[config.mk]
export PLATFORM = asap7
export DESIGN_NAME = counter_chain
export DESIGN_NICKNAME = d
export VERILOG_FILES = /design/src/rtl/counter_chain_pkg.sv /design/src/rtl/counter_chain_stage.sv /design/src/rtl/counter_chain.sv
export SDC_FILE = /design/constraint.sdc
export NUM_CORES = 1
export LEC_CHECK = 0
export BUFFER_PORTS_ARGS = -buffer_cell BUFx2_ASAP7_75t_R
export CAP_MARGIN = 15
export CORE_AREA = 1 1 8.6 12.6
export CORNER = BC
export CTS_BUF_LIST = BUFx8_ASAP7_75t_R
export DETAILED_ROUTE_END_ITERATION = 8
export DIE_AREA = 0 0 9.6 13.6
export PLACE_DENSITY = 0.82
export SLEW_MARGIN = 20
export SYNTH_ARGS = -nofsm -noshare
export SYNTH_HDL_FRONTEND = slang
export SYNTH_SLANG_ARGS = --single-unit
[constraint.sdc]
# times in ps, capacitances in fF
create_clock -name clk_i -period 270 [get_ports clk_i]
set_input_delay 27 -clock clk_i [delete_from_list [all_inputs] [get_ports clk_i]]
set_output_delay 27 -clock clk_i [all_outputs]
set_load 2 [all_outputs]
[src/rtl/counter_chain_pkg.sv]
// Shared definitions for the counter chain: stage slicing and standard
// time-of-day bounds (seconds, minutes, hours).
`ifndef COUNTER_CHAIN_PKG_SV
`define COUNTER_CHAIN_PKG_SV

// Part-select of stage k in a packed bus of w-bit stages.
`define CC_SLICE(k, w) ((k)*(w)) +: (w)

package counter_chain_pkg;

    localparam int SEC_MAX  = 59;
    localparam int MIN_MAX  = 59;
    localparam int HOUR_MAX = 23;

endpackage

`endif

[src/rtl/counter_chain_stage.sv]
// One modular up/down counter stage with carry/borrow pass-through.
// Ports: clk_i, rst_i, min_i, max_i, carry_i, borrow_i, clr_i, load_i,
//        load_value_i in; value_o, carry_o, borrow_o, wrap_o out.
module counter_chain_stage
    import counter_chain_pkg::*;
#(
    parameter int WIDTH = 6
) (
    input  logic             clk_i,
    input  logic             rst_i,
    input  logic [WIDTH-1:0] min_i,
    input  logic [WIDTH-1:0] max_i,
    input  logic             carry_i,
    input  logic             borrow_i,
    input  logic             clr_i,
    input  logic             load_i,
    input  logic [WIDTH-1:0] load_value_i,
    output logic [WIDTH-1:0] value_o,
    output logic             carry_o,
    output logic             borrow_o,
    output logic             wrap_o
);

    logic [WIDTH-1:0] r_value;
    logic             w_at_max;
    logic             w_at_min;

    // Inequalities (not equality) so out-of-range values still wrap.
    assign w_at_max = (r_value >= max_i);
    assign w_at_min = (r_value <= min_i);

    assign carry_o  = carry_i & w_at_max;
    assign borrow_o = borrow_i & w_at_min;
    assign wrap_o   = carry_o | borrow_o;
    assign value_o  = r_value;

    always_ff @(posedge clk_i or posedge rst_i) begin
        if (rst_i) begin
            r_value <= '0;
        end else if (clr_i) begin
            r_value <= min_i;
        end else if (load_i) begin
            r_value <= load_value_i;
        end else if (carry_i) begin
            r_value <= w_at_max ? min_i : r_value + 1'b1;
        end else if (borrow_i) begin
            r_value <= w_at_min ? max_i : r_value - 1'b1;
        end
    end

endmodule

[src/rtl/counter_chain.sv]
// Cascade of modular up/down counters with ripple carry/borrow (stage 0 LSB).
// Ports: clk_i, rst_i, min_i, max_i, inc_i, dec_i, clr_i, load_i,
//        load_value_i in; value_o, wrap_o, ovf_o, unf_o out.
module counter_chain
    import counter_chain_pkg::*;
#(
    parameter int NUM_STAGES = 3,
    parameter int WIDTH      = 6
) (
    input  logic                        clk_i,
    input  logic                        rst_i,
    input  logic [NUM_STAGES*WIDTH-1:0] min_i,
    input  logic [NUM_STAGES*WIDTH-1:0] max_i,
    input  logic                        inc_i,
    input  logic                        dec_i,
    input  logic                        clr_i,
    input  logic                        load_i,
    input  logic [NUM_STAGES*WIDTH-1:0] load_value_i,
    output logic [NUM_STAGES*WIDTH-1:0] value_o,
    output logic [NUM_STAGES-1:0]       wrap_o,
    output logic                        ovf_o,
    output logic                        unf_o
);

    logic                  w_step_ok;
    logic [NUM_STAGES:0]   w_carry;
    logic [NUM_STAGES:0]   w_borrow;

    // Clear, load and reset all block stepping, which also silences flags.
    assign w_step_ok   = ~(clr_i | load_i | rst_i);
    assign w_carry[0]  = w_step_ok & inc_i & ~dec_i;
    assign w_borrow[0] = w_step_ok & dec_i & ~inc_i;

    for (genvar k = 0; k < NUM_STAGES; k++) begin : g_stage
        counter_chain_stage #(
            .WIDTH(WIDTH)
        ) u_stage (
            .clk_i        (clk_i),
            .rst_i        (rst_i),
            .min_i        (min_i[`CC_SLICE(k, WIDTH)]),
            .max_i        (max_i[`CC_SLICE(k, WIDTH)]),
            .carry_i      (w_carry[k]),
            .borrow_i     (w_borrow[k]),
            .clr_i        (clr_i),
            .load_i       (load_i),
            .load_value_i (load_value_i[`CC_SLICE(k, WIDTH)]),
            .value_o      (value_o[`CC_SLICE(k, WIDTH)]),
            .carry_o      (w_carry[k+1]),
            .borrow_o     (w_borrow[k+1]),
            .wrap_o       (wrap_o[k])
        );
    end

    assign ovf_o = w_carry[NUM_STAGES];
    assign unf_o = w_borrow[NUM_STAGES];

endmodule
==> reports/qor.yml, run 1 <==
powerDensity_nw_per_um2: 12300
synth_area_per_cell_sq_um: 0.118
yosysMostFrequentCell: "INVx1"
grt_pass1_wl_um: 2060
worstHoldPathType: "primary input to flop"
tightest_slew_ps: 53.8
n_antenna_cell: 0
htree_levels: 1
avgRoutedWirePerCell_um: 2.21
clock-sinks: 18
drtPass1Iterations: 4
drv_cap: 0
switching_share_pct: 39.7
synthFlopType: "DFFASRHQNx1"
die_area_sq_um: 131
power_leakage_uw: 0.0366
drive_gt1_share_pct: 54.4
netSwitchingPower_uw: 296
finalWorstSetupSlack_ps: -1.17
grt_max_degree: 19
outcome: "finished with violations"
maxSlewViolCount: 0
overflow: 0
crit_fanout: 4
syn_area_sq_um: 47.9
syn2layout_area_growth_pct: 26.4
rsz0062_at_grt: "true"
violations: "setup timing"
synth_seq_cells: 18
drtIter0Drc: 128
via_per_inst: 7.47
port_buffers: 82
fin_setup_tns_ps: -1.63
layoutNonFillerInstCount: 621
gp_congestion: 0.604
cts_hold_buf: 0
dieHeight_um: 13.6
cts_tree: "built"
rr_worst_depth: 10
nets: 598
endpoint_kind: "output port"
synth_area_leader_cell: "DFFASRHQNx1"
finClkSkew_ps: 1.18
async_flop_share_pct: 100
p_comb_share_pct: 70.0
largest_reg_flops: 18
die_x_um: 9.60
vias: 4639
arrival_ps: 244
clk_latency_ps: 34
synth_area_leaders: "DFFASRHQNx1, XNOR2x2, AO221x1"
drc: 0
dp_hpwl_um: 1060
rows: 42
initial_core_util_pct: 55.9
wl_um: 1370
dp_cells: 579
numCtsBuffers: 3
whs_endpoint: "g_stage[2].u_stage.value_o[2]"
syn-instance-count: 405
worst_hold_path.num_cells: 3
fmax_mhz: 3690
grt_pass1_vias: 4360
crit_type: "flop to output port"
synthTopCellsByCount: "INVx1, XNOR2x2, AND2x2"
rrSetupSlack_ps: 9
max-vdd-ir-drop_mv: 4.05
required_ps: 243
hold_start: "load_value_i[14]"
maxSlewHeadroom_pct: 83.2
power_frac_clock_pct: 14.0
drtAntennaViolNets: 0
reg2reg_to: "g_stage[2].u_stage.value_o[0]"
hold_viol_final: 0
final_util_pct: 70.6
ys_types: 40
ios: 83
grt_usage_pct: 12.6
yosysSeqAreaShare_pct: 14.2
clk_pin_slew_worst_paths_ps: 12
cts_root_buf: "BUFx8"
yosysWarnings: 1
core_area_sq_um: 85.7
startpoint_type: "flop"
synth_top_area_share_pct: 14.2
p_int_uw: 450
share_seq_of_total_power_pct: 16.0
reg2reg_from: "g_stage[0].u_stage.value_o[3]"
min_period_over_period_pct: 100
period_needed_ps: 271
finalSetupViolCount: 2
clock_path_buffers: 2
## power by group through the flow
stage | Combinational, uW | Sequential (uW) | Clock (uW)
CTS | 499 | 119 | 105
floorplan | 401 | 110 | 0
global placement | 452 | 132 | 0
detailed placement | 457 | 133 | 0
finish | 522 | 119 | 105
global route | 537 | 120 | 109
## layer usage
metal  part of all wire [%]  vias to the layer above  wire (um)  GRT usage, %
M1                        -                     1711          -             -
M2                       27                     2439        374          22.9
M3                       55                      417        758          30.6
M4                       12                       72        167          2.71
M5                      5.0                        0         69          3.84
M6                        0                        0          0             0
M7                        0                        -          0             0
## final cells by class
| cell class | instances | area (sq um) |
|---|---|---|
| Fill cell | 485 | 25.2 |
| Timing Repair Buffer | 143 | 11.6 |
| Tap cell | 84 | 2.45 |
| Multi-Input combinational cell | 306 | 36.0 |
| Tie cell | 18 | 0.787 |
| Clock buffer | 4 | 0.700 |
| Inverter | 48 | 2.11 |
| Sequential cell | 18 | 6.82 |
## worst max-delay path: stages, from the launching register on
cell and delay [ps]:
DFFASRHQNx1 49, BUFx3 19, OR2x2 17, OA211x2 30, OA21x2 20, OA211x2 26, AND2x4 16, OR2x2 17
BUFx3 14
## worst max-delay path by stage
stage | endpoint | from | slack [ps]
3_5_place_dp | g_stage[2].u_stage.value_o[0] | g_stage[0].u_stage.value_o[0] | 14
4_1_cts | wrap_o[2] | g_stage[2].u_stage.value_o[3] | 0.05
3_3_place_gp | g_stage[2].u_stage.value_o[0] | g_stage[0].u_stage.value_o[0] | 19
5_1_grt | wrap_o[2] | g_stage[0].u_stage.value_o[3] | -5
2_1_floorplan | g_stage[2].u_stage.value_o[1] | g_stage[1].u_stage.value_o[2] | 24
6_report | wrap_o[2] | g_stage[0].u_stage.value_o[3] | -1
## through the flow
| step | hold WS (ps) | setup WS [ps] | total power [uW] | area, sq um |
|---|---|---|---|---|
| after floorplan | 32.6 | 23.7 | 510 | 48.6 |
| after global placement | 45.5 | 18.6 | 584 | 56.2 |
| after detailed placement | 45.8 | 13.6 | 589 | 56.2 |
| after CTS | 8.19 | 0.0487 | 723 | 59.2 |
| after global routing | 8.84 | -4.57 | 766 | 60.5 |
| final | 8.18 | -1.17 | 746 | 60.5 |
## repair_timing
item | CTS | global route
pin swaps | 5 | 7
endpoints found under the setup margin | 3 | 3
gates resized for setup | 0 | 4
setup buffers | 24 | 14
## layout by cell type (no fill, tap or decap), types with 14 or more instances in the layout
| cell type | n |
|---|---|
| AND2x2 | 26 |
| OR3x1 | 16 |
| AND3x1 | 14 |
| DFFASRHQNx1 | 18 |
| OR2x2 | 19 |
| AO21x1 | 20 |
| OA21x2 | 20 |
| BUFx2 | 80 |
| TIEHIx1 | 18 |
| OA211x2 | 20 |
| XNOR2x2 | 28 |
| AO221x1 | 18 |
| BUFx3 | 58 |
| NOR2x1 | 23 |
| INVx1 | 47 |
## logic make-up after synthesis
| logic type | synth area share, % |
|---|---|
| AOI/OAI and AO/OA | 38.4 |
| buffers and inverters | 10.6 |
| and+or+nand+nor | 24.0 |
| xor gates and xnor gates | 11.1 |
| DFF | 14.2 |
| adders and majority gates | 1.64 |
| other | 0.0913 |
Power figures use the tool's default switching activity.
==> run 2, diff against run 1 <==
BUFFER_PORTS_ARGS = -buffer_cell BUFx3_ASAP7_75t_R   (was -buffer_cell BUFx2_ASAP7_75t_R)
==> run 2 against run 1 <==
  * The run now ends clean
  * Maximum frequency is 1.3% higher
  * Sequential share of layout area decreased by 0.051 points
  * Largest cell class unchanged
  * Cell area grew 0.46%
  * Hold slack about the same
  * Critical endpoint unchanged
  * Via count decreased by 1.8%
==> reports/qor.yml, run 2 (synthesis results as in run 1) <==
layout_common_cells: "BUFx3, INVx1, XNOR2x2"  # was BUFx2, BUFx3, INVx1
power_frac_clock_pct: 14.1  # was 14.0%
drtIter0Drc: 123  # was 128
period_needed_ps: 268  # was 271 ps
dieHeight_um: 13.6  # unchanged
power_leakage_uw: 0.0375  # was 0.0366 uW
arrival_ps: 241  # was 244 ps
min_period_over_period_pct: 99.2  # was 100%
fmax_mhz: 3730  # was 3690 MHz
startpoint_type: "flop"  # unchanged
p_comb_share_pct: 69.4  # was 70.0%
grt_pass1_wl_um: 2050  # was 2060 um
drive_gt1_share_pct: 53.8  # was 54.4%
reg2reg_to: "g_stage[1].u_stage.value_o[0]"  # was g_stage[2].u_stage.value_o[0]
syn2layout_area_growth_pct: 27.0  # was 26.4%
crit_fanout: 5  # was 4
ios: 83  # unchanged
rrSetupSlack_ps: 6  # was 9 ps
nets: 589  # was 598
path_cells: "XNOR2x2 -> OR5x1 -> OR3x1 -> OAI21x1 -> AND3x1 -> OR2x2 -> BUFx3"  # was BUFx3 -> OR2x2 -> OA211x2 -> OA21x2 -> OA211x2 -> AND2x4 -> OR2x2 -> BUFx3
die_area_sq_um: 131  # unchanged
clk_latency_ps: 35  # was 34 ps
final_util_pct: 70.9  # was 70.6%
avgRoutedWirePerCell_um: 2.16  # was 2.21 um
finClkSkew_ps: 1.94  # was 1.18 ps
numCtsBuffers: 3  # unchanged
finalWorstSetupSlack_ps: 2.19  # was -1.17 ps
max-vdd-ir-drop_mv: 4.74  # was 4.05 mV
core_area_sq_um: 85.7  # unchanged
tightest_slew_ps: 53.4  # was 53.8 ps
dp_hpwl_um: 1050  # was 1060 um
hold_start: "load_value_i[14]"  # unchanged
clk_pin_slew_worst_paths_ps: 13  # was 12 ps
wl_um: 1320  # was 1370 um
finalPower_uw: 746  # about the same
layoutNonFillerInstCount: 612  # was 621
cp_slowest_stage_delay_ps: 54  # was 49 ps
netSwitchingPower_uw: 292  # was 296 uW
port_buffers: 82  # unchanged
maxSlewViolCount: 0  # unchanged
drv_cap: 0  # unchanged
gp_congestion: 0.602  # was 0.604
layout.area.seq_sq_um: 6.82  # unchanged
vias: 4554  # was 4639
share_seq_of_total_power_pct: 16.5  # was 16.0%
clock_path_buffers: 2  # unchanged
nFillCells: 469  # was 485
clock-sinks: 18  # unchanged
drc: 0  # unchanged
htree_levels: 1  # unchanged
maxSlewHeadroom_pct: 83.3  # was 83.2%
via_per_inst: 7.44  # was 7.47
n_antenna_cell: 0  # unchanged
crit_slowest_cell: "DFFASRHQNx1"  # unchanged
cts_tree: "built"  # unchanged
initial_core_util_pct: 55.9  # unchanged
rsz0062_at_grt: "true"  # unchanged
die_x_um: 9.60  # unchanged
final_area_sq_um: 60.8  # was 60.5 sq um
overflow: 0  # unchanged
hold_viol_final: 0  # unchanged
powerDensity_nw_per_um2: 12300  # about the same
whs_endpoint: "g_stage[2].u_stage.value_o[2]"  # unchanged
finalSetupViolCount: 0  # was 2
cts_root_buf: "BUFx8"  # unchanged
worst_hold_path.num_cells: 3  # unchanged
rows: 42  # unchanged
drtAntennaViolNets: 0  # unchanged
pre_cts_ws_ps: 17.5  # was 13.6 ps
dp_cells: 582  # was 579
p_int_uw: 454  # was 450 uW
switching_share_pct: 39.1  # was 39.7%
worstHoldPathType: "primary input to flop"  # unchanged
multiInputGateArea_sq_um: 36.0  # about the same
grt_usage_pct: 12.4  # was 12.6%
drtPass1Iterations: 4  # unchanged
crit_type: "flop to output port"  # unchanged
outcome: "finished, final reports clean"  # was finished with violations
final_common_cell: "BUFx3"  # was BUFx2
endpoint_kind: "output port"  # unchanged
grt_pass1_vias: 4285  # was 4360
rr_worst_depth: 8  # was 10
grt_max_degree: 21  # was 19
largest_reg_flops: 18  # unchanged
place_area_sq_um: 57.7  # was 56.2 sq um
required_ps: 243  # about the same
reg2reg_from: "g_stage[1].u_stage.value_o[3]"  # was g_stage[0].u_stage.value_o[3]
==> run 2: per-layer routing <==
layer / track usage, % / share of wire, % / routed length [um] / vias up
M1: - / - / - / 1694
M2: 23.7 / 28 / 375 / 2410
M3: 29.8 / 56 / 736 / 382
M4: 2.71 / 12 / 157 / 68
M5: 3.06 / 3.9 / 51 / 0
M6: 0 / 0 / 0 / 0
M7: 0 / 0 / 0 / -
==> run 2: worst max-delay path, delay by kind of cell, from the launching register on <==
family	cells	cell delay [ps]
xor+xnor	1	30
compound gates	1	13
simple gates	4	94
buf+inv	1	13
flops	1	54
==> run 2: power groups by stage <==
stage               clock network (uW)  registers, uW  logic [uW]
CTS                                105            123         506
finish                             105            123         518
global route                       108            124         535
detailed placement                   0            132         473
global placement                     0            131         469
floorplan                            0            110         401
==> run 2: repair_timing <==
action | in CTS | in global routing
pin swaps | 2 | 11
hold buffers | 0 | 0
resized for setup | 0 | 1
setup buffers | 18 | 9
endpoints found under the setup margin | 2 | 2
==> run 2: per-stage QoR <==
| stage | TNS [ps] | hold slack [ps] |
|---|---|---|
| after floorplan | 0 | 32.6 |
| after global placement | 0 | 44.4 |
| after detailed placement | 0 | 45.5 |
| after CTS | 0 | 8.17 |
| after global routing | -2.43 | 7.78 |
| final | 0 | 8.14 |
==> run 2: layout make-up <==
cell class	count	share of cell area [%]
Inverter	48	3.48
Clock buffer	4	1.15
Timing Repair Buffer	134	19.7
Multi-Input combinational cell	306	59.2
Tap cell	84	4.03
Tie cell	18	1.29
Sequential cell	18	11.2
==> run 2: how the worst max path moves through the flow <==
stage                                             start                             to  cells after the start
after detailed placement  g_stage[0].u_stage.value_o[3]  g_stage[2].u_stage.value_o[0]                      9
after CTS                 g_stage[0].u_stage.value_o[2]                      wrap_o[2]                      8
after global placement    g_stage[0].u_stage.value_o[3]  g_stage[2].u_stage.value_o[0]                      9
after global routing      g_stage[1].u_stage.value_o[2]                      wrap_o[2]                      7
final                     g_stage[1].u_stage.value_o[2]                      wrap_o[2]                      7
after floorplan           g_stage[1].u_stage.value_o[2]  g_stage[2].u_stage.value_o[1]                     10
==> run 3, diff against run 2 <==
PLACE_DENSITY = not set   (was 0.82)
PLACE_DENSITY_LB_ADDON = 0.3   (was not set)
RECOVER_POWER = 50   (was not set)
==> run 3 against run 2 <==
  * Count of clock-buffer cells in the layout did not move
  * Global-route usage rose by 0.41 points
  * Largest cell class unchanged
  * Critical path depth increased by 1
  * Cell area up 1.6%
  * Critical endpoint unchanged
  * Via count increased by 1.0%
  * Register-to-register slack gained 2 ps
  * Clock power barely moved
  * Total power grew 1.3%
  * Highest routed layer unchanged
  * Critical path type unchanged
  * Hold slack improved by 0.83 ps
  * Sequential share of layout area is 0.18 points lower
  * First-iteration DRC count shrank 5.7%
  * Clock skew about the same
==> reports/qor.yml, run 3 (synthesis results as in run 1) <==
grt_pass1_vias: 4310  # was 4285
rrSetupSlack_ps: 8  # was 6 ps
cts_root_buf: "BUFx8"  # unchanged
netSwitchingPower_uw: 296  # was 292 uW
share_seq_of_total_power_pct: 16.3  # was 16.5%
layout_common_cells: "BUFx3, INVx1, XNOR2x2"  # unchanged
switching_share_pct: 39.2  # was 39.1%
ios: 83  # unchanged
crit_fanout: 4  # was 5
reg2reg_to: "g_stage[1].u_stage.value_o[0]"  # unchanged
avgRoutedWirePerCell_um: 2.19  # was 2.16 um
finClkSkew_ps: 1.99  # was 1.94 ps
core_area_sq_um: 85.7  # unchanged
outcome: "finished, final reports clean"  # unchanged
crit_family: "simple AND/OR/NAND/NOR gates"  # unchanged
initial_core_util_pct: 55.9  # unchanged
min_period_over_period_pct: 99.4  # was 99.2%
die_x_um: 9.60  # unchanged
period_needed_ps: 268  # about the same
place_area_sq_um: 58.1  # was 57.7 sq um
grt_max_degree: 19  # was 21
power_leakage_uw: 0.0382  # was 0.0375 uW
grtUsagem2_pct: 24.6  # was 23.7%
dieHeight_um: 13.6  # unchanged
cp_num_buf_inv: 2  # was 1
grt_busiest_layer: "M3"  # unchanged
clk_pin_slew_worst_paths_ps: 13  # about the same
via_per_inst: 7.39  # was 7.44
fmax_mhz: 3730  # about the same
arrival_ps: 241  # about the same
p_int_uw: 459  # was 454 uW
cts_tree: "built"  # unchanged
rr_worst_depth: 8  # unchanged
worstSetupStartpoint: "g_stage[0].u_stage.value_o[4]"  # was g_stage[1].u_stage.value_o[2]
htree_levels: 1  # unchanged
m3_usage_pct: 30.0  # was 29.8%
clock_path_buffers: 2  # unchanged
grt_pass1_wl_um: 2100  # was 2050 um
final_area_sq_um: 61.8  # was 60.8 sq um
max-vdd-ir-drop_mv: 4.32  # was 4.74 mV
startpoint_type: "flop"  # unchanged
wl_um: 1370  # was 1320 um
hold_viol_final: 0  # unchanged
drive_gt1_share_pct: 54.7  # was 53.8%
layoutNonFillerInstCount: 623  # was 612
rows: 42  # unchanged
dp_cells: 587  # was 582
cp_num_cells: 8  # was 7
p_comb_share_pct: 69.7  # was 69.4%
cp_slowest_stage_delay_ps: 43  # was 54 ps
syn2layout_area_growth_pct: 29.0  # was 27.0%
drv_cap: 0  # unchanged
finalPower_uw: 756  # was 746 uW
port_buffers: 82  # unchanged
endpoint_kind: "output port"  # unchanged
nets: 600  # was 589
drtAntennaViolNets: 0  # unchanged
gp_congestion: 0.572  # was 0.602
final_util_pct: 72.1  # was 70.9%
drtIter0Drc: 116  # was 123
powerDensity_nw_per_um2: 12200  # was 12300 nW/um^2
crit_type: "flop to output port"  # unchanged
tightest_slew_ps: 69.2  # was 53.4 ps
die_area_sq_um: 131  # unchanged
drtPass1Iterations: 4  # unchanged
drc: 0  # unchanged
required_ps: 243  # about the same
largest_reg_flops: 18  # unchanged
clock-sinks: 18  # unchanged
cts_hold_buf: 0  # unchanged
numCtsBuffers: 3  # unchanged
use_m4_pct: 2.87  # was 2.71%
holdWs_ps: 8.97  # was 8.14 ps
finalSetupViolCount: 0  # unchanged
clk_latency_ps: 35  # about the same
vias: 4601  # was 4554
dp_hpwl_um: 1080  # was 1050 um
path_cells: "BUFx3 -> XNOR2x2 -> OR3x1 -> OA21x2 -> OA21x2 -> AND3x4 -> OR2x2 -> BUFx3"  # was XNOR2x2 -> OR5x1 -> OR3x1 -> OAI21x1 -> AND3x1 -> OR2x2 -> BUFx3
rsz0062_at_grt: "true"  # unchanged
worstHoldPathType: "primary input to flop"  # unchanged
grt_usage_pct: 12.8  # was 12.4%
n_antenna_cell: 0  # unchanged
maxSlewHeadroom_pct: 78.4  # was 83.3%
final_common_cell: "BUFx3"  # unchanged
overflow: 0  # unchanged
maxSlewViolCount: 0  # unchanged
crit_slowest_cell: "DFFASRHQNx1"  # unchanged
power_frac_clock_pct: 14.0  # was 14.1%
reg2reg_from: "g_stage[1].u_stage.value_o[1]"  # was g_stage[1].u_stage.value_o[3]
endpoint: "wrap_o[2]"  # unchanged
worst_hold_path.num_cells: 3  # unchanged
-- run 3: what timing repair did --
item	in CTS	in global routing
setup endpoints to repair	5	3
hold endpoints to repair	0	0
pin swaps	7	14
setup buffers	16	19
gates resized for setup	2	1
-- run 3: worst register-to-register path: stages (launching register included) --
cell	delay [ps]
DFFASRHQNx1	56
AO222x2	39
OA221x2	29
BUFx3	15
AO21x1	26
OA211x2	36
AOI21x1	10
OA211x2	20
OA33x2	18
-- run 3: routing by layer --
metal	share of wire [%]	routed length, um
M7	0	0
M6	0	0
M5	4.3	59
M4	12	164
M3	55	745
M2	29	396
-- run 3: final cells by class --
| type | instances | area (sq um) |
|---|---|---|
| Clock buffer | 4 | 0.700 |
| Fill cell | 489 | 23.9 |
| Inverter | 48 | 2.11 |
| Multi-Input combinational cell | 306 | 36.1 |
| Sequential cell | 18 | 6.82 |
| Tap cell | 84 | 2.45 |
| Tie cell | 18 | 0.787 |
| Timing Repair Buffer | 145 | 12.8 |
-- run 3: stage by stage --
step / setup WS, ps / TNS (ps)
4_1_cts: -3.29 / -5.17
5_1_grt: -4.13 / -5.40
2_1_floorplan: 23.7 / 0
3_5_place_dp: 14.0 / 0
6_report: 1.71 / 0
3_3_place_gp: 16.5 / 0
-- run 3: worst min-delay path by stage --
stage	startpoint	to	slack (ps)
finish	load_value_i[14]	g_stage[2].u_stage.value_o[2]	9
global route	load_value_i[14]	g_stage[2].u_stage.value_o[2]	9
CTS	load_value_i[14]	g_stage[2].u_stage.value_o[2]	9
detailed placement	load_value_i[14]	g_stage[2].u_stage.value_o[2]	46
global placement	load_value_i[14]	g_stage[2].u_stage.value_o[2]	45
floorplan	load_value_i[14]	g_stage[2].u_stage.value_o[2]	33
-- run 3: power by group through the flow --
| stage | clock [uW] | sequential (uW) | combinational (uW) |
|---|---|---|---|
| 2_1_floorplan | 0 | 110 | 401 |
| 3_3_place_gp | 0 | 130 | 477 |
| 3_5_place_dp | 0 | 131 | 481 |
| 4_1_cts | 106 | 123 | 508 |
| 5_1_grt | 109 | 124 | 543 |
| 6_report | 106 | 123 | 527 |
